===== src/rtl/ofdm_rx_pkg.sv =====
// ofdm_rx_pkg
// Shared definitions for the OFDM receive path: the frame scheduler state
// encoding and the default frame geometry used by the scheduler, symbol
// extraction and FFT stages.
package ofdm_rx_pkg;

  // PeakFinded-high cycles before the first LTS useful sample
  // (LTS cyclic prefix of 32 minus the 10-cycle processing delay).
  localparam int LTS_DELAY_DEF = 22;
  // Useful samples per OFDM symbol.
  localparam int SYM_LEN_DEF   = 64;
  // Cyclic-prefix samples per data symbol; also the drain length.
  localparam int CP_LEN_DEF    = 16;

  typedef enum logic [2:0] {
    ST_IDLE,
    ST_LTS_WAIT,
    ST_LTS,
    ST_DATA,
    ST_DRAIN
  } sched_state_t;

endpackage


===== src/rtl/rx_symbol_scheduler.sv =====
// rx_symbol_scheduler
// Frame-level sequencer for the OFDM receive path. Converts the one-cycle
// SyncDetect pulse from the timing-sync block into the PeakFinded window for
// symbol extraction, tags each useful sample with its symbol number and
// sample index, and reports frame completion or abort.
//
// Ports:
//   Clk         in   clock
//   Rst_n       in   asynchronous active-low reset
//   SyncDetect  in   one-cycle pulse at the end of the STS
//   CfgSymbols  in   number of data symbols (sampled on accepted SyncDetect)
//   Abort       in   one-cycle abort pulse (e.g. carrier lost)
//   PeakFinded  out  frame window enable to symbol extraction
//   SymValid    out  high on useful-sample cycles
//   SymStart    out  pulse on the first useful sample of each symbol
//   SymIndex    out  sample index within the symbol, 0 outside windows
//   SymNum      out  0 = LTS, 1..CfgSymbols = data symbol
//   Busy        out  frame in progress
//   FrameDone   out  one-cycle pulse on normal completion
//   FrameErr    out  one-cycle pulse on abort
module rx_symbol_scheduler
  import ofdm_rx_pkg::*;
#(
  parameter int LTS_DELAY = LTS_DELAY_DEF,
  parameter int SYM_LEN   = SYM_LEN_DEF,
  parameter int CP_LEN    = CP_LEN_DEF
) (
  input  logic       Clk,
  input  logic       Rst_n,
  input  logic       SyncDetect,
  input  logic [7:0] CfgSymbols,
  input  logic       Abort,
  output logic       PeakFinded,
  output logic       SymValid,
  output logic       SymStart,
  output logic [5:0] SymIndex,
  output logic [7:0] SymNum,
  output logic       Busy,
  output logic       FrameDone,
  output logic       FrameErr
);

  localparam logic [6:0] WAIT_LAST   = 7'(LTS_DELAY - 1);
  localparam logic [6:0] SYM_LAST    = 7'(SYM_LEN - 1);
  localparam logic [6:0] PERIOD_LAST = 7'(SYM_LEN + CP_LEN - 1);
  localparam logic [6:0] DRAIN_LAST  = 7'(CP_LEN - 1);
  localparam logic [6:0] USEFUL_END  = 7'(SYM_LEN);

  sched_state_t state, state_d;
  logic [6:0]   cnt, cnt_d;
  logic [7:0]   sym, sym_d;
  logic [7:0]   nsym, nsym_d;

  logic       peak_d, valid_d, start_d, busy_d, done_d, err_d;
  logic [5:0] index_d;
  logic [7:0] num_d;

  always_ff @(posedge Clk or negedge Rst_n) begin
    if (!Rst_n) begin
      state      <= ST_IDLE;
      cnt        <= '0;
      sym        <= '0;
      nsym       <= '0;
      PeakFinded <= 1'b0;
      SymValid   <= 1'b0;
      SymStart   <= 1'b0;
      SymIndex   <= '0;
      SymNum     <= '0;
      Busy       <= 1'b0;
      FrameDone  <= 1'b0;
      FrameErr   <= 1'b0;
    end else begin
      state      <= state_d;
      cnt        <= cnt_d;
      sym        <= sym_d;
      nsym       <= nsym_d;
      PeakFinded <= peak_d;
      SymValid   <= valid_d;
      SymStart   <= start_d;
      SymIndex   <= index_d;
      SymNum     <= num_d;
      Busy       <= busy_d;
      FrameDone  <= done_d;
      FrameErr   <= err_d;
    end
  end

  // Outputs are decoded from the next-state values so that every output is a
  // flop yet still lines up with the state the frame is entering.
  always_comb begin
    state_d = state;
    cnt_d   = cnt;
    sym_d   = sym;
    nsym_d  = nsym;
    err_d   = 1'b0;

    case (state)
      ST_IDLE: begin
        if (SyncDetect && !Abort) begin
          state_d = ST_LTS_WAIT;
          cnt_d   = '0;
          sym_d   = '0;
          nsym_d  = CfgSymbols;
        end
      end
      ST_LTS_WAIT: begin
        if (cnt == WAIT_LAST) begin
          state_d = ST_LTS;
          cnt_d   = '0;
        end else begin
          cnt_d = cnt + 7'd1;
        end
      end
      ST_LTS: begin
        if (cnt == SYM_LAST) begin
          cnt_d = '0;
          if (nsym != 8'd0) begin
            state_d = ST_DATA;
            sym_d   = 8'd1;
          end else begin
            state_d = ST_DRAIN;
          end
        end else begin
          cnt_d = cnt + 7'd1;
        end
      end
      ST_DATA: begin
        // A period is the useful window followed by the CP of the next
        // symbol, so the last symbol's period ends on a CP-length tail.
        if (cnt == PERIOD_LAST) begin
          cnt_d = '0;
          if (sym == nsym) begin
            state_d = ST_DRAIN;
          end else begin
            sym_d = sym + 8'd1;
          end
        end else begin
          cnt_d = cnt + 7'd1;
        end
      end
      ST_DRAIN: begin
        if (cnt == DRAIN_LAST) begin
          state_d = ST_IDLE;
          cnt_d   = '0;
          sym_d   = '0;
          nsym_d  = '0;
        end else begin
          cnt_d = cnt + 7'd1;
        end
      end
      default: begin
        state_d = ST_IDLE;
        cnt_d   = '0;
        sym_d   = '0;
        nsym_d  = '0;
      end
    endcase

    if (Abort && (state != ST_IDLE)) begin
      state_d = ST_IDLE;
      cnt_d   = '0;
      sym_d   = '0;
      nsym_d  = '0;
      err_d   = 1'b1;
    end

    peak_d  = (state_d == ST_LTS_WAIT) || (state_d == ST_LTS) || (state_d == ST_DATA);
    valid_d = (state_d == ST_LTS) || ((state_d == ST_DATA) && (cnt_d < USEFUL_END));
    start_d = valid_d && (cnt_d == 7'd0);
    index_d = valid_d ? cnt_d[5:0] : 6'd0;
    // SymNum holds through the CP tail and drain, and reads 0 otherwise.
    num_d   = ((state_d == ST_DATA) || (state_d == ST_DRAIN)) ? sym_d : 8'd0;
    busy_d  = (state_d != ST_IDLE);
    done_d  = (state_d == ST_DRAIN) && (cnt_d == DRAIN_LAST);
  end

endmodule

===== config.mk =====
export PLATFORM = ihp-sg13g2
export DESIGN_NAME = rx_symbol_scheduler
export DESIGN_NICKNAME = d
export VERILOG_FILES = /design/src/rtl/ofdm_rx_pkg.sv /design/src/rtl/rx_symbol_scheduler.sv
export SDC_FILE = /design/constraint.sdc
export NUM_CORES = 1
export LEC_CHECK = 0
export ABC_AREA = 1
export CAP_MARGIN = 20
export CELL_PAD_IN_SITES_DETAIL_PLACEMENT = 1
export CELL_PAD_IN_SITES_GLOBAL_PLACEMENT = 1
export CORE_ASPECT_RATIO = 1.25
export CORE_MARGIN = 18
export CORE_UTILIZATION = 44
export CTS_BUF_LIST = sg13g2_buf_8 sg13g2_buf_16
export DETAILED_ROUTE_END_ITERATION = 7
export DONT_BUFFER_PORTS = 1
export PLACE_DENSITY = 0.87
export SLEW_MARGIN = 25
export SYNTH_ARGS = -nofsm -noshare
export SYNTH_HDL_FRONTEND = slang
export SYNTH_SLANG_ARGS = --single-unit

===== constraint.sdc =====
create_clock -name Clk -period 1.4 [get_ports Clk]
set_input_delay 0.28 -clock Clk [delete_from_list [all_inputs] [get_ports Clk]]
set_output_delay 0.28 -clock Clk [all_outputs]
set_load 0.02 [all_outputs]

===== ihp-sg13g2_excerpts/config.mk =====
# Excerpt of ihp-sg13g2/config.mk
# A value set with ?= is a default, which the design's own settings replace.
export DONT_USE_CELLS += \
sg13g2_lgcp_1 \
sg13g2_sighold \
sg13g2_slgcp_1 \
sg13g2_dfrbp_2
export IO_PLACER_V ?= Metal2
export IO_PLACER_H ?= Metal3
export MIN_ROUTING_LAYER    ?= Metal2
export MAX_ROUTING_LAYER    ?= Metal5

===== ihp-sg13g2_excerpts/tech.lef =====
# Excerpt of ihp-sg13g2/lef/sg13g2_tech.lef
LAYER Metal1
  TYPE ROUTING ;
  DIRECTION HORIZONTAL ;
  PITCH 0.42 ;
  WIDTH 0.16 ;
END Metal1
LAYER Metal2
  TYPE ROUTING ;
  DIRECTION VERTICAL ;
  PITCH 0.48 ;
  WIDTH 0.20 ;
END Metal2
LAYER Metal3
  TYPE ROUTING ;
  DIRECTION HORIZONTAL ;
  PITCH 0.42 ;
  WIDTH 0.20 ;
END Metal3
LAYER Metal4
  TYPE ROUTING ;
  DIRECTION VERTICAL ;
  PITCH 0.48 ;
  WIDTH 0.20 ;
END Metal4
LAYER Metal5
  TYPE ROUTING ;
  DIRECTION HORIZONTAL ;
  PITCH 0.42 ;
  WIDTH 0.20 ;
END Metal5
# Excerpt of ihp-sg13g2/lef/sg13g2_stdcell.lef
SITE CoreSite
  CLASS CORE ;
  SIZE 0.48 BY 3.78 ;
END CoreSite

===== ihp-sg13g2_excerpts/setRC.tcl =====
# Excerpt of ihp-sg13g2/setRC.tcl
# Resistance in kohm and capacitance in pF, per um of wire. Final timing uses extracted values instead.
set_layer_rc -layer Metal2 -resistance 2.53519E-03 -capacitance 1.69121E-04
set_layer_rc -layer Metal3 -resistance 1.54329E-03 -capacitance 1.82832E-04
set_layer_rc -layer Metal4 -resistance 6.31424E-04 -capacitance 1.66454E-04
set_layer_rc -layer Metal5 -resistance 6.84051E-04 -capacitance 8.57431E-05
set_wire_rc -signal -resistance 2.07259E-03 -capacitance 1.73072E-04
set_wire_rc -clock -resistance 2.48603E-03 -capacitance 1.44812E-04

===== ihp-sg13g2_excerpts/cells.lib =====
/* Excerpt of the cell library that the flow read, with its values unchanged. It holds, for a
   selection of cell families, the type with the most total area after synthesis of the first run.
   Some cells of the worst setup path after layout of the first run are included. Some of that
   path's arcs have their delay table, with only the index points near the path's slews and loads.
   Of an arc's conditions, only those that set its delay on the path are kept. The other tables are
   samples, cut to their first index points. Other cells, attributes and tables are omitted. */
/* ihp-sg13g2/lib/sg13g2_stdcell_typ_1p20V_25C.lib */
library (sg13g2_stdcell_typ_1p20V_25C) {
  delay_model : table_lookup;
  capacitive_load_unit (1,pf);
  leakage_power_unit : "1pW";
  time_unit : "1ns";
  voltage_unit : "1V";
  nom_temperature : 25;
  nom_voltage : 1.2;
  operating_conditions (sg13g2_stdcell_typ_1p20V_25C) {
    process : 1;
    temperature : 25;
    voltage : 1.2;
  }
  power_lut_template (POWER_7x7ds1) {
    variable_1 : input_transition_time;
    variable_2 : total_output_net_capacitance;
  }
  lu_table_template (TIMING_DELAY_7x7ds1) {
    variable_1 : input_net_transition;
    variable_2 : total_output_net_capacitance;
  }
  power_lut_template (passive_POWER_7x1ds1) {
    variable_1 : input_transition_time;
  }
  cell (sg13g2_a21oi_2) {
    area : 14.5152;
    pin (Y) {
      direction : "output";
      function : "!((A1*A2)+B1)";
      timing () {
        related_pin : "B1";
        timing_sense : negative_unate;
        timing_type : combinational;
        when : "(A1 * !A2)";
        cell_rise (TIMING_DELAY_7x7ds1) {
          index_1 ("0.0966, 0.174");
          index_2 ("0.001, 0.0468");
          values ( \
            "0.0660543, 0.212434", \
            "0.0811689, 0.246335" \
          );
        }
      }
    }
    pin (A1) {
      direction : "input";
      capacitance : 0.00581304;
    }
    pin (A2) {
      direction : "input";
      capacitance : 0.00608028;
    }
    pin (B1) {
      direction : "input";
      capacitance : 0.00564011;
    }
  }
  cell (sg13g2_buf_8) {
    area : 23.5872;
    pin (X) {
      direction : "output";
      function : "A";
      timing () {
        related_pin : "A";
        timing_sense : positive_unate;
        timing_type : combinational;
        cell_fall (TIMING_DELAY_7x7ds1) {
          index_1 ("0.0186, 0.0966");
          index_2 ("0.001, 0.1872");
          values ( \
            "0.0630408, 0.128584", \
            "0.100198, 0.166951" \
          );
        }
      }
    }
    pin (A) {
      direction : "input";
      capacitance : 0.00856578;
    }
  }
  cell (sg13g2_dfrbpq_1) {
    area : 48.9888;
    cell_leakage_power : 510.516;
    pin (Q) {
      direction : "output";
      function : "IQ";
    }
    pin (CLK) {
      direction : "input";
      capacitance : 0.00276968;
      internal_power () {
        rise_power (passive_POWER_7x1ds1) {
          index_1 ("0.0186, 0.0966");
          values ( \
            "0.0110468, 0.0106605" \
          );
        }
      }
    }
    pin (D) {
      direction : "input";
      capacitance : 0.00141962;
    }
    pin (RESET_B) {
      direction : "input";
      capacitance : 0.00508666;
    }
    ff (IQ,IQN) {
      clear : "RESET_B'";
      clocked_on : "CLK";
      next_state : "D";
    }
  }
  cell (sg13g2_inv_1) {
    area : 5.4432;
    cell_leakage_power : 63.0032;
    pin (Y) {
      direction : "output";
      function : "!(A)";
    }
    pin (A) {
      direction : "input";
      capacitance : 0.00286745;
    }
  }
  cell (sg13g2_nand3_1) {
    area : 9.072;
    cell_leakage_power : 87.1848;
    pin (Y) {
      direction : "output";
      function : "!(A*B*C)";
      internal_power () {
        related_pin : "C";
        rise_power (POWER_7x7ds1) {
          index_1 ("0.0186, 0.0966");
          index_2 ("0.001, 0.0234, 0.039");
          values ( \
            "0.00232837, 0.00234017, 0.00230095", \
            "0.00211818, 0.00223454, 0.0022288" \
          );
        }
      }
    }
    pin (A) {
      direction : "input";
      capacitance : 0.00287977;
    }
    pin (B) {
      direction : "input";
      capacitance : 0.00300949;
    }
    pin (C) {
      direction : "input";
      capacitance : 0.00297917;
    }
  }
  cell (sg13g2_nand3b_1) {
    area : 12.7008;
    pin (Y) {
      direction : "output";
      function : "!(!A_N*B*C)";
      timing () {
        related_pin : "C";
        timing_sense : negative_unate;
        timing_type : combinational;
        cell_fall (TIMING_DELAY_7x7ds1) {
          index_1 ("0.0966, 0.174");
          index_2 ("0.001, 0.0234");
          values ( \
            "0.0852217, 0.226951", \
            "0.10193, 0.253028" \
          );
        }
      }
    }
    pin (A_N) {
      direction : "input";
      capacitance : 0.00222256;
    }
    pin (B) {
      direction : "input";
      capacitance : 0.00297309;
    }
    pin (C) {
      direction : "input";
      capacitance : 0.00298984;
    }
  }
  cell (sg13g2_nor2_2) {
    area : 10.8864;
    pin (Y) {
      direction : "output";
      function : "!(A+B)";
      timing () {
        related_pin : "B";
        timing_sense : negative_unate;
        timing_type : combinational;
        cell_rise (TIMING_DELAY_7x7ds1) {
          index_1 ("0.0186, 0.0966, 0.174");
          index_2 ("0.001, 0.0234, 0.039");
          values ( \
            "0.0310609, 0.0993172, 0.144975", \
            "0.0515849, 0.133242, 0.179925", \
            "0.062146, 0.161613, 0.212425" \
          );
        }
      }
    }
    pin (A) {
      direction : "input";
      capacitance : 0.00580332;
    }
    pin (B) {
      direction : "input";
      capacitance : 0.00560432;
    }
  }
  cell (sg13g2_o21ai_1) {
    area : 9.072;
    cell_leakage_power : 126.64;
    pin (Y) {
      direction : "output";
      function : "!((A1+A2)*B1)";
    }
    pin (A1) {
      direction : "input";
      capacitance : 0.00337155;
    }
    pin (A2) {
      direction : "input";
      capacitance : 0.0033406;
    }
    pin (B1) {
      direction : "input";
      capacitance : 0.00320963;
    }
  }
}

Cells and area after synthesis of the first run, for the excerpt's cell types
{"cell": "dfrbpq_1", "count": 46, "total_area_um2": 2253.5}
{"cell": "nand3_1", "count": 27, "total_area_um2": 244.9}
{"cell": "inv_1", "count": 38, "total_area_um2": 206.8}
{"cell": "o21ai_1", "count": 19, "total_area_um2": 172.4}
{"cell": "nor2_2", "count": 6, "total_area_um2": 65.3}
{"cell": "nand3b_1", "count": 5, "total_area_um2": 63.5}
{"cell": "a21oi_2", "count": 2, "total_area_um2": 29.0}
{"cell": "types not in the excerpt (18)", "count": 123, "total_area_um2": 1110.3}
{"cell": "total", "count": 266, "total_area_um2": 4145.8}

Cell delays on the worst setup path of the routed design of the first run
With extracted wires. A load is pins plus wire; the timer also models wire resistance, so a delay can differ from the table's value at that load.
{"block": "layout_launch", "path_kind": "register -> register", "launch_clk_at_ns": 0.1729}
{"cell": "dfrbpq_2", "arc": "CLK -> Q", "edge_in_out": "rise -> rise", "input_wire_delay_ns": 0.0000, "in_slew_ns": 0.0277, "fanout": 2, "load_cap_pF": 0.0109, "cell_delay_ns": 0.1874}
{"cell": "nand2_2", "arc": "B -> Y", "edge_in_out": "rise -> fall", "input_wire_delay_ns": 0.0001, "in_slew_ns": 0.0364, "fanout": 2, "load_cap_pF": 0.0114, "cell_delay_ns": 0.0623}
{"cell": "nor2_2", "arc": "B -> Y", "edge_in_out": "fall -> rise", "input_wire_delay_ns": 0.0001, "in_slew_ns": 0.0472, "fanout": 2, "load_cap_pF": 0.0130, "cell_delay_ns": 0.0776}
{"cell": "nand2_2", "arc": "A -> Y", "edge_in_out": "rise -> fall", "input_wire_delay_ns": 0.0001, "in_slew_ns": 0.0726, "fanout": 2, "load_cap_pF": 0.0210, "cell_delay_ns": 0.0920}
{"cell": "buf_8", "arc": "A -> X", "edge_in_out": "fall -> fall", "input_wire_delay_ns": 0.0005, "in_slew_ns": 0.0793, "fanout": 3, "load_cap_pF": 0.0127, "cell_delay_ns": 0.0961}
{"cell": "buf_1", "arc": "A -> X", "edge_in_out": "fall -> fall", "input_wire_delay_ns": 0.0001, "in_slew_ns": 0.0224, "fanout": 1, "load_cap_pF": 0.0068, "cell_delay_ns": 0.0687}
{"cell": "o21ai_1", "arc": "A1 -> Y", "edge_in_out": "fall -> rise", "input_wire_delay_ns": 0.0001, "in_slew_ns": 0.0304, "fanout": 2, "load_cap_pF": 0.0131, "cell_delay_ns": 0.1559}
{"cell": "nand3b_1", "arc": "C -> Y", "edge_in_out": "rise -> fall", "input_wire_delay_ns": 0.0002, "in_slew_ns": 0.1624, "fanout": 2, "load_cap_pF": 0.0099, "cell_delay_ns": 0.1588}
{"cell": "a21oi_2", "arc": "B1 -> Y", "edge_in_out": "fall -> rise", "input_wire_delay_ns": 0.0001, "in_slew_ns": 0.1124, "fanout": 2, "load_cap_pF": 0.0130, "cell_delay_ns": 0.1083}
{"cell": "nand2_2", "arc": "B -> Y", "edge_in_out": "rise -> fall", "input_wire_delay_ns": 0.0002, "in_slew_ns": 0.0891, "fanout": 3, "load_cap_pF": 0.0178, "cell_delay_ns": 0.0958}
{"cell": "buf_1", "arc": "A -> X", "edge_in_out": "fall -> fall", "input_wire_delay_ns": 0.0001, "in_slew_ns": 0.0682, "fanout": 2, "load_cap_pF": 0.0119, "cell_delay_ns": 0.1008}
{"cell": "buf_1", "arc": "A -> X", "edge_in_out": "fall -> fall", "input_wire_delay_ns": 0.0002, "in_slew_ns": 0.0463, "fanout": 1, "load_cap_pF": 0.0047, "cell_delay_ns": 0.0734}
{"cell": "nand3_1", "arc": "A -> Y", "edge_in_out": "fall -> rise", "input_wire_delay_ns": 0.0000, "in_slew_ns": 0.0250, "fanout": 2, "load_cap_pF": 0.0136, "cell_delay_ns": 0.0644}
{"cell": "nor2_1", "arc": "A -> Y", "edge_in_out": "rise -> fall", "input_wire_delay_ns": 0.0001, "in_slew_ns": 0.0792, "fanout": 1, "load_cap_pF": 0.0036, "cell_delay_ns": 0.0534}
{"block": "layout_path_end", "t_arrival_ns": 1.5696, "required_ns": 1.4540, "path_slack_ns": -0.1157}

==> impl_metrics.toml, run 1 <==
[floorplanning]
tap_cells = 0
dieWidth_um = 122.8
initial_core_util_pct = 45.34
io_pins = 32
core_area_sq_um = 9145
dieArea_sq_um = 17750
fp-row-count = 28
die_h_um = 144.5

[finish]
layout_common_cells = "buf_1 (61), dfrbpq_1 (43), inv_1 (35)"
fin_util_pct = 55.52
fillers = 637
area_delta_synth_final_pct = 22.45
nets = 361
drive_above_1_share_pct = 21.20
final_common_cell = "buf_1"
diodes = 0
fin_cells = 349

[power_and_ir_drop]
ir_drop_mv = 11.30
combinationalPowerShare_pct = 23.4
seqPwrFrac_pct = 55.7
sw_frac_of_total_pct = 24.43
p_switching_mw = 0.9263
finalPower_mw = 3.791
p_per_area_nw_per_um2 = 746.8
p_clk_share_pct = 20.9
p_int_mw = 2.865
cellLeakagePower_nw = 241.8

[synth]
synth_top_area_cell = "dfrbpq_1"
synth_comb_area_leader = "simple AND/OR/NAND/NOR gates"
synth.area.mux_share_pct = 0
synth-compound-area-share_pct = 9.450
yosysTopAreaCellShare_pct = 54.36
syn-num-nets = 278
synth.top_cells.by_area = "dfrbpq_1 (54%), nand3_1 (5.9%), nand2_1 (5.8%), inv_1 (5.0%), o21ai_1 (4.2%)"
netlist_area_sq_um = 4146
synthXorXnorAreaFrac_pct = 2.801
avgSynthCellArea_sq_um = 15.59
synth_simple_gate_area_share_pct = 27.09
ys_seq_area_share_pct = 54.36
yosysWarnings = 1
synth_cells = 266
ys_ff_latch = 46
yosysUniqueCellTypes = 25

[setup_path]
worstPathCellList = "nand2_2 -> nor2_2 -> nand2_2 -> buf_8 -> buf_1 -> o21ai_1 -> nand3b_1 -> a21oi_2 -> nand2_2 -> buf_1 -> buf_1 -> nand3_1 -> nor2_1"
crit_type = "reg -> reg"
cpPeakStageDelay_ns = 0.19
critPathArrivalTime_ns = 1.57
cp_max_fo = 3
start_kind = "flop"
worstSetupEndpointType = "flop"
required_ns = 1.45
cp_slowest_cell = "dfrbpq_2"

[placement]
dpl.hpwl_um = 6391
gp_congestion = 0.4583
preCtsSetupSlack_ns = -0.07766
port-buffer-count = 0
placed_cells = 304

[timing]
drv_fanout = 0
report.final.slew_viol_count = 0
timing.final.crit_period_ns = 1.516
worst_pin_slew_ns = 0.2227
rsz0062_at_grt = "true"
clock.fmax_mhz = 659.8
fin_ws_ns = -0.1157
skew_ns = 0.002912
timing.hold.ws_ns = 0.2044
slew_headroom_pct = 91.12
finalCritPeriodShare_pct = 108.3
finalHoldViolCount = 0
setup_viol = 31

[run_status]
violations = "setup timing"
status = "complete, but fails checks"

[grt]
global_route.overflow_total = 0
grt.total_usage_pct = 7.143
grt_pass1_vias = 2083
grt_pass1_wl_um = 14160
grt_max_degree = 47
antenna_found_initial = 0

[routing]
first_pass_iters = 4
drt_wl_total_um = 9199
first_iter_violations = 113
vias = 2054
wl_per_cell_um = 26.36
post-route-drc-count = 0
drtAntennaViolNets = 0
avgViaCountPerCell = 5.885

[cts]
cts_hold_buf = 0
cts_max_path_buffers = 2
cts_tree = "built"
cts.sink_count = 46
path_clk_slew_ns = 0.03
numCtsBuffers = 9
cts_root_buf = "buf_8"
cts-htree-levels = 3
clock_latency_ns = 0.17

[job]
drv_cap = 0

[min_path]
hp-class = "in -> async"
[metrics by stage]
stage / cell area (sq um) / setup TNS [ns]
after floorplan: 4146 / 0
after global placement: 4427 / -0.04308
after detailed placement: 4427 / -0.9119
after CTS: 4823 / -0.7492
after global routing: 5077 / -6.300
final: 5077 / -2.256
[area by class of cell]
class | count | area (sq um) | share of cell area [%]
Sequential cell | 46 | 2259 | 44.50
Multi-Input combinational cell | 175 | 1745 | 34.38
Timing Repair Buffer | 74 | 589.7 | 11.62
Inverter | 43 | 259.5 | 5.111
Clock buffer | 9 | 212.3 | 4.182
Clock inverter | 2 | 10.89 | 0.2144
[sequential cells by signal, indices dropped and copies added, names as in the netlist, 3 cells and up]
signal    count
cnt           7
SymNum        8
sym           8
state         3
SymIndex      6
nsym          8
[repair_timing]
item,in CTS,in global routing
setup endpoints to repair,20,39
setup buffers,18,22
pin swaps,9,24
resized for setup,12,30
[critical path, delay by kind of cell, from the launching register on]
kind	cells	cell delay, ns
AND/OR/NAND/NOR	7	0.60
buffers and inverters	4	0.34
AO/OA/AOI/OAI	2	0.27
flip-flops	1	0.19
[logic make-up (layout without fill, tap and decap cells)]
kind of cell	after synthesis	in the layout
flops	46	46
xor+xnor	8	8
simple gates	127	127
buf+inv	45	128
compound gates	40	40
[power by group through the flow]
stage / Combinational (mW) / Sequential [mW] / Clock (mW)
CTS: 0.761 / 2.11 / 0.817
global placement: 0.704 / 2.12 / 0
global route: 0.988 / 2.13 / 0.871
floorplan: 0.490 / 2.10 / 0
detailed placement: 0.727 / 2.13 / 0
finish: 0.886 / 2.11 / 0.794
[worst paths after layout]
check | from | end | slack (ns) | depth (start not counted)
worst min-delay path | Rst_n | cnt[3] | 0.20 | 0
worst max-delay path | cnt[2] | SymNum[1] | -0.12 | 13
min in group Clk | CfgSymbols[6] | nsym[6] | 0.21 | 2
worst min register to register | nsym[0] | nsym[0] | 0.33 | 2
max in group asynchronous | Rst_n | nsym[4] | 1.17 | 0
worst max register to register | cnt[2] | SymNum[1] | -0.12 | 13
[layer usage]
| metal | up-vias | GRT usage (%) | routed length (um) |
|---|---|---|---|
| Metal5 | - | 0 | 0 |
| Metal4 | 0 | 0.5227 | 619 |
| Metal3 | 68 | 8.440 | 2874 |
| Metal2 | 909 | 21.41 | 5705 |
| Metal1 | 1077 | - | - |
[cell usage after synthesis (all sizes together)]
| library cell | count |
|---|---|
| a21oi | 15 |
| a221oi | 2 |
| a22oi | 4 |
| and2 | 2 |
| and3 | 1 |
| buf | 2 |
| dfrbpq | 46 |
| inv | 43 |
| nand2 | 38 |
| nand2b | 5 |
| nand3 | 27 |
| nand3b | 5 |
| nand4 | 7 |
| nor2 | 25 |
| nor2b | 10 |
| nor3 | 7 |
| o21ai | 19 |
| xnor2 | 8 |
Note: power is estimated with default switching activity, not from simulation.
==> run 2, diff against run 1 <==
Settings changed: CORE_MARGIN 18 to 24.
==> run 2 against run 1 <==
The flow still finishes with violations (setup timing). Via count down 4.2%. Combinational power decreased by 4.1%. Die area rose by 19%. Hold slack got worse by 0.0013 ns. Total power down 0.65%. First-iteration DRC count decreased by 19%. Maximum frequency grew 2.4%.
==> impl_metrics.toml, run 2 (same netlist as run 1, synthesis figures left out) <==
[run_status]
status = "complete, but fails checks"
violations = "setup timing"

[timing]
setup_viol = 20
timing.final.crit_period_ns = 1.480
slew_headroom_pct = 89.05
fin_ws_ns = -0.07994
skew_ns = 0.004889
report.final.slew_viol_count = 0
worst_pin_slew_ns = 0.2746
rsz0062_at_grt = "true"
timing.hold.ws_ns = 0.2031
clock.fmax_mhz = 675.7
finalHoldViolCount = 0
finalCritPeriodShare_pct = 105.7
drv_fanout = 0

[finish]
drive_above_1_share_pct = 18.48
diodes = 0
seq_area_sq_um = 2259
final_common_cell = "buf_1"
area_delta_synth_final_pct = 20.04
fin_cells = 341
largestRegisters = "SymNum (8), nsym (8), sym (8)"
multiInputGateArea_sq_um = 1735
layout_common_cells = "buf_1 (61), dfrbpq_1 (43), inv_1 (36)"
nets = 353
fillers = 635

[placement]
port-buffer-count = 0
dpl.hpwl_um = 6538
gp_congestion = 0.5027
placed_cells = 309

[setup_path]
worstPathCellList = "inv_4 -> nor2_2 -> nand2_2 -> nor2_2 -> nand2_2 -> nor2_2 -> o21ai_1 -> buf_1 -> a21oi_2 -> nand2_2 -> nor2_2 -> nand2_2 -> nand2_2 -> nand2_2 -> nand2_2 -> nor2_2"
required_ns = 1.45
start_kind = "flop"
crit_top_cell = "nand2_2"
cp_slowest_cell = "dfrbpq_2"
critical-path-top-delay-family = "simple AND/OR/NAND/NOR gates"
worstSetupEndpointType = "flop"
crit_type = "reg -> reg"
crit_buf_inv = 2
cp_max_fo = 4
cpPeakStageDelay_ns = 0.21
critPathArrivalTime_ns = 1.53

[routing]
route.metal3.wl_um = 2776
drt_wl_total_um = 8805
first_iter_violations = 92
post-route-drc-count = 0
wl_metal2_um = 5583
vias = 1967
avgViaCountPerCell = 5.768
wl_per_cell_um = 25.82
drtAntennaViolNets = 0
route.metal4.wl_um = 445
first_pass_iters = 4

[cts]
numCtsBuffers = 9
path_clk_slew_ns = 0.03
cts_root_buf = "buf_8"
cts-htree-levels = 3
cts_tree = "built"
clock_latency_ns = 0.18
cts.sink_count = 46
cts_max_path_buffers = 2

[grt]
grt_pass1_wl_um = 13280
antenna_found_initial = 0
grt_pass1_vias = 1978
grt_max_degree = 47
global_route.overflow_total = 0
grt.total_usage_pct = 5.960

[floorplanning]
tap_cells = 0
die_h_um = 156.5
dieWidth_um = 134.8
dieArea_sq_um = 21100
core_area_sq_um = 9145
io_pins = 32
initial_core_util_pct = 45.34
fp-row-count = 28

[power_and_ir_drop]
p_per_area_nw_per_um2 = 756.8
ir_drop_mv = 4.572
cellLeakagePower_nw = 247.4
finalPower_mw = 3.766

[min_path]
hp-class = "in -> async"

[job]
drv_cap = 0
## run 2: where the power goes
| part | total (mW) | internal, mW | switching [mW] |
|---|---|---|---|
| registers | 2.11 | 2.02 | 0.0920 |
| clock network | 0.804 | 0.476 | 0.327 |
| logic | 0.850 | 0.364 | 0.485 |
| total | 3.77 | 2.86 | 0.905 |
## run 2: worst paths after layout
kind	from	end	slack (ns)	cells past startpoint
max	cnt[1]	SymNum[4]	-0.08	16
min	Rst_n	cnt[2]	0.20	0
max reg2reg	cnt[1]	SymNum[4]	-0.08	16
min reg2reg	nsym[3]	nsym[3]	0.33	2
max in group asynchronous	Rst_n	SymNum[5]	1.16	0
min in group Clk	CfgSymbols[6]	nsym[6]	0.21	2
## run 2: stage by stage
step           cell area [sq um]  utilization [%]  setup slack (ns)   TNS (ns)
2_1_floorplan               4146                -           0.07922          0
3_3_place_gp                4462            48.79         -0.009458  -0.009458
3_5_place_dp                4462            48.79          -0.08719    -0.6887
4_1_cts                     4843            52.96          -0.04758    -0.3339
5_1_grt                     4977            54.42           -0.2084     -4.588
6_report                    4977            54.42          -0.07994    -0.6635
## run 2: metal layers
| metal | vias to the layer above | GRT usage (%) | part of all wire [%] |
|---|---|---|---|
| Metal5 | - | 0 | 0 |
| Metal1 | 1061 | - | - |
| Metal2 | 855 | 18.03 | 63 |
| Metal3 | 51 | 6.959 | 32 |
| Metal4 | 0 | 0.1996 | 5.1 |
## run 2: worst register-to-register path: stages, from the launching register on
cell and delay, ns:
dfrbpq_2 0.21, inv_4 0.04, nor2_2 0.07, nand2_2 0.09, nor2_2 0.09, nand2_2 0.07, nor2_2 0.10, o21ai_1 0.10
buf_1 0.10, a21oi_2 0.08, nand2_2 0.10, nor2_2 0.08, nand2_2 0.06, nand2_2 0.04, nand2_2 0.05, nand2_2 0.05
nor2_2 0.03
## run 2: cell type report
cell class                      count  area share, %
Multi-Input combinational cell    175          34.85
Inverter                           43          5.177
Sequential cell                    46          45.39
Timing Repair Buffer               66          10.10
Clock inverter                      2         0.2187
Clock buffer                        9          4.265
## run 2: timing repair
item | in CTS | in global routing
endpoints found under the hold margin | 0 | 0
resized for setup | 15 | 20
cloned | 0 | 0
hold buffers | 0 | 0
pin swaps | 7 | 12
setup endpoints to repair | 17 | 37
setup buffers | 15 | 16
==> run 3, diff against run 2 <==
Settings changed: CORE_UTILIZATION 44 to 45, PLACE_DENSITY 0.87 to 0.86.
Clock period 1.4 ns to 1.6 ns, I/O delays scaled along.
==> run 3 against run 2 <==
The flow now finishes without violations. Non-clock buffer count fell by 39. Total power fell by 16%. Sequential share of layout area rose by 3.6 points. Clock-buffer cell count did not move. Utilization fell by 1.4 points. Cell count fell by 11%. Clock skew fell by 0.0011 ns. Clock power fell by 13%. Wire length fell by 5.0%. Via count fell by 3.4%. Critical path type unchanged.
==> impl_metrics.toml, run 3 (same netlist as run 1, synthesis figures left out) <==
[run_status]
status = "completed"

[timing]
clock.fmax_mhz = 653.5
report.final.slew_viol_count = 0
worst_pin_slew_ns = 0.2750
slew_headroom_pct = 89.03
finalCritPeriodShare_pct = 95.64
finalHoldViolCount = 0
timing.hold.ws_ns = 0.2444
rsz0062_at_grt = "true"
timing.final.crit_period_ns = 1.530
setup_viol = 0
drv_fanout = 0
skew_ns = 0.003815

[floorplanning]
core_area_sq_um = 8720
dieArea_sq_um = 20790
dieWidth_um = 133.9
initial_core_util_pct = 47.54
tap_cells = 0
io_pins = 32
die_h_um = 155.3
fp-row-count = 27

[grt]
grt_pass1_wl_um = 12560
gr-usage-metal4_pct = 0
grtUsagemetal2_pct = 16.96
antenna_found_initial = 0
grt_pass1_vias = 1852
metal3_usage_pct = 6.690
global_route.overflow_total = 0
busiest_layer = "Metal2"
grt_max_degree = 47
grt.total_usage_pct = 5.606

[routing]
avgViaCountPerCell = 6.291
vias = 1900
drtAntennaViolNets = 0
drt_wl_total_um = 8363
first_pass_iters = 4
wl_per_cell_um = 27.69
post-route-drc-count = 0
first_iter_violations = 149

[finish]
area_delta_synth_final_pct = 11.42
nets = 314
diodes = 0
layout_common_cells = "dfrbpq_1 (42), inv_1 (39), nand2_1 (31)"
fin_util_pct = 52.98
fin_cells = 302
drive_above_1_share_pct = 15.23
final_common_cell = "dfrbpq_1"
largestRegisters = "SymNum (8), nsym (8), sym (8)"

[cts]
path_clk_slew_ns = 0.03
numCtsBuffers = 9
cts-htree-levels = 3
cts_max_path_buffers = 2
cts_root_buf = "buf_8"
cts_hold_buf = 0
cts_tree = "built"
cts.sink_count = 46
clock_latency_ns = 0.18

[setup_path]
required_ns = 1.65
cp_max_fo = 7
worstSetupEndpointType = "flop"
critPathArrivalTime_ns = 1.58
start_kind = "flop"
crit_type = "reg -> reg"

[power_and_ir_drop]
seqPwrFrac_pct = 58.3
p_switching_mw = 0.7489
cellLeakagePower_nw = 248.7
combinationalPowerShare_pct = 19.6
p_clk_share_pct = 22.1
sw_frac_of_total_pct = 23.61
finalPower_mw = 3.172
p_per_area_nw_per_um2 = 686.7
ir_drop_mv = 5.042
p_int_mw = 2.423

[placement]
placed_cells = 277
gp_congestion = 0.4836
port-buffer-count = 0
dpl.hpwl_um = 6275

[job]
drv_cap = 0

[min_path]
hp-class = "in -> async"
[run 3: path summary, 6_finish.rpt]
check,start,endpoint,slack [ns],cells past startpoint
setup / recovery,cnt[0],SymNum[7],0.07,14
setup reg to reg,cnt[0],SymNum[7],0.07,14
min in group Clk,CfgSymbols[7],nsym[7],0.25,2
hold reg to reg,nsym[1],nsym[1],0.33,2
hold / removal,Rst_n,SymIndex[1],0.24,0
max in group asynchronous,Rst_n,SymNum[6],1.32,0
[run 3: through the flow]
step | setup WS, ns | instance area (sq um) | setup TNS [ns]
final | 0.06971 | 4619 | 0
after global routing | -0.07358 | 4619 | -0.9271
after CTS | 0.04935 | 4449 | 0
after detailed placement | 0.05602 | 4226 | 0
after global placement | 0.1202 | 4226 | 0
after floorplan | 0.2392 | 4146 | 0
[run 3: layer usage]
metal / vias up / wire [um]
Metal5: - / 0
Metal4: 0 / 428
Metal3: 59 / 2708
Metal2: 869 / 5225
Metal1: 972 / -
[run 3: area by class of cell]
cell class,count,area (sq um)
clock inverters,2,10.89
flip-flops and latches,46,2261
clock buffers,9,212.3
repair buffers,27,212.3
fillers,594,4101
multi-input cells,175,1671
inverters,43,252.2
[run 3: worst max-delay path, stage by stage (launching register included)]
cell and delay, ns:
dfrbpq_2 0.19, nand2_2 0.06, nor2_2 0.09, nand2_2 0.09, nor2_2 0.11, nand2_2 0.07, nor2_2 0.10, o21ai_1 0.11
nand2b_2 0.15, nand3_1 0.07, nand2_2 0.09, nor2b_2 0.07, nor2_2 0.09, inv_2 0.04, nor2b_1 0.08
[run 3: what timing repair did]
action	CTS	global route
gates resized for setup	0	15
setup endpoints to repair	0	22
setup buffers	0	14
[run 3: power by group through the flow]
stage                     logic [mW]  registers (mW)  clock network (mW)
final                          0.621            1.85               0.701
after global routing           0.705            1.86               0.761
after CTS                      0.592            1.85               0.720
after detailed placement       0.589            1.86                   0
after global placement         0.573            1.86                   0
after floorplan                0.429            1.84                   0
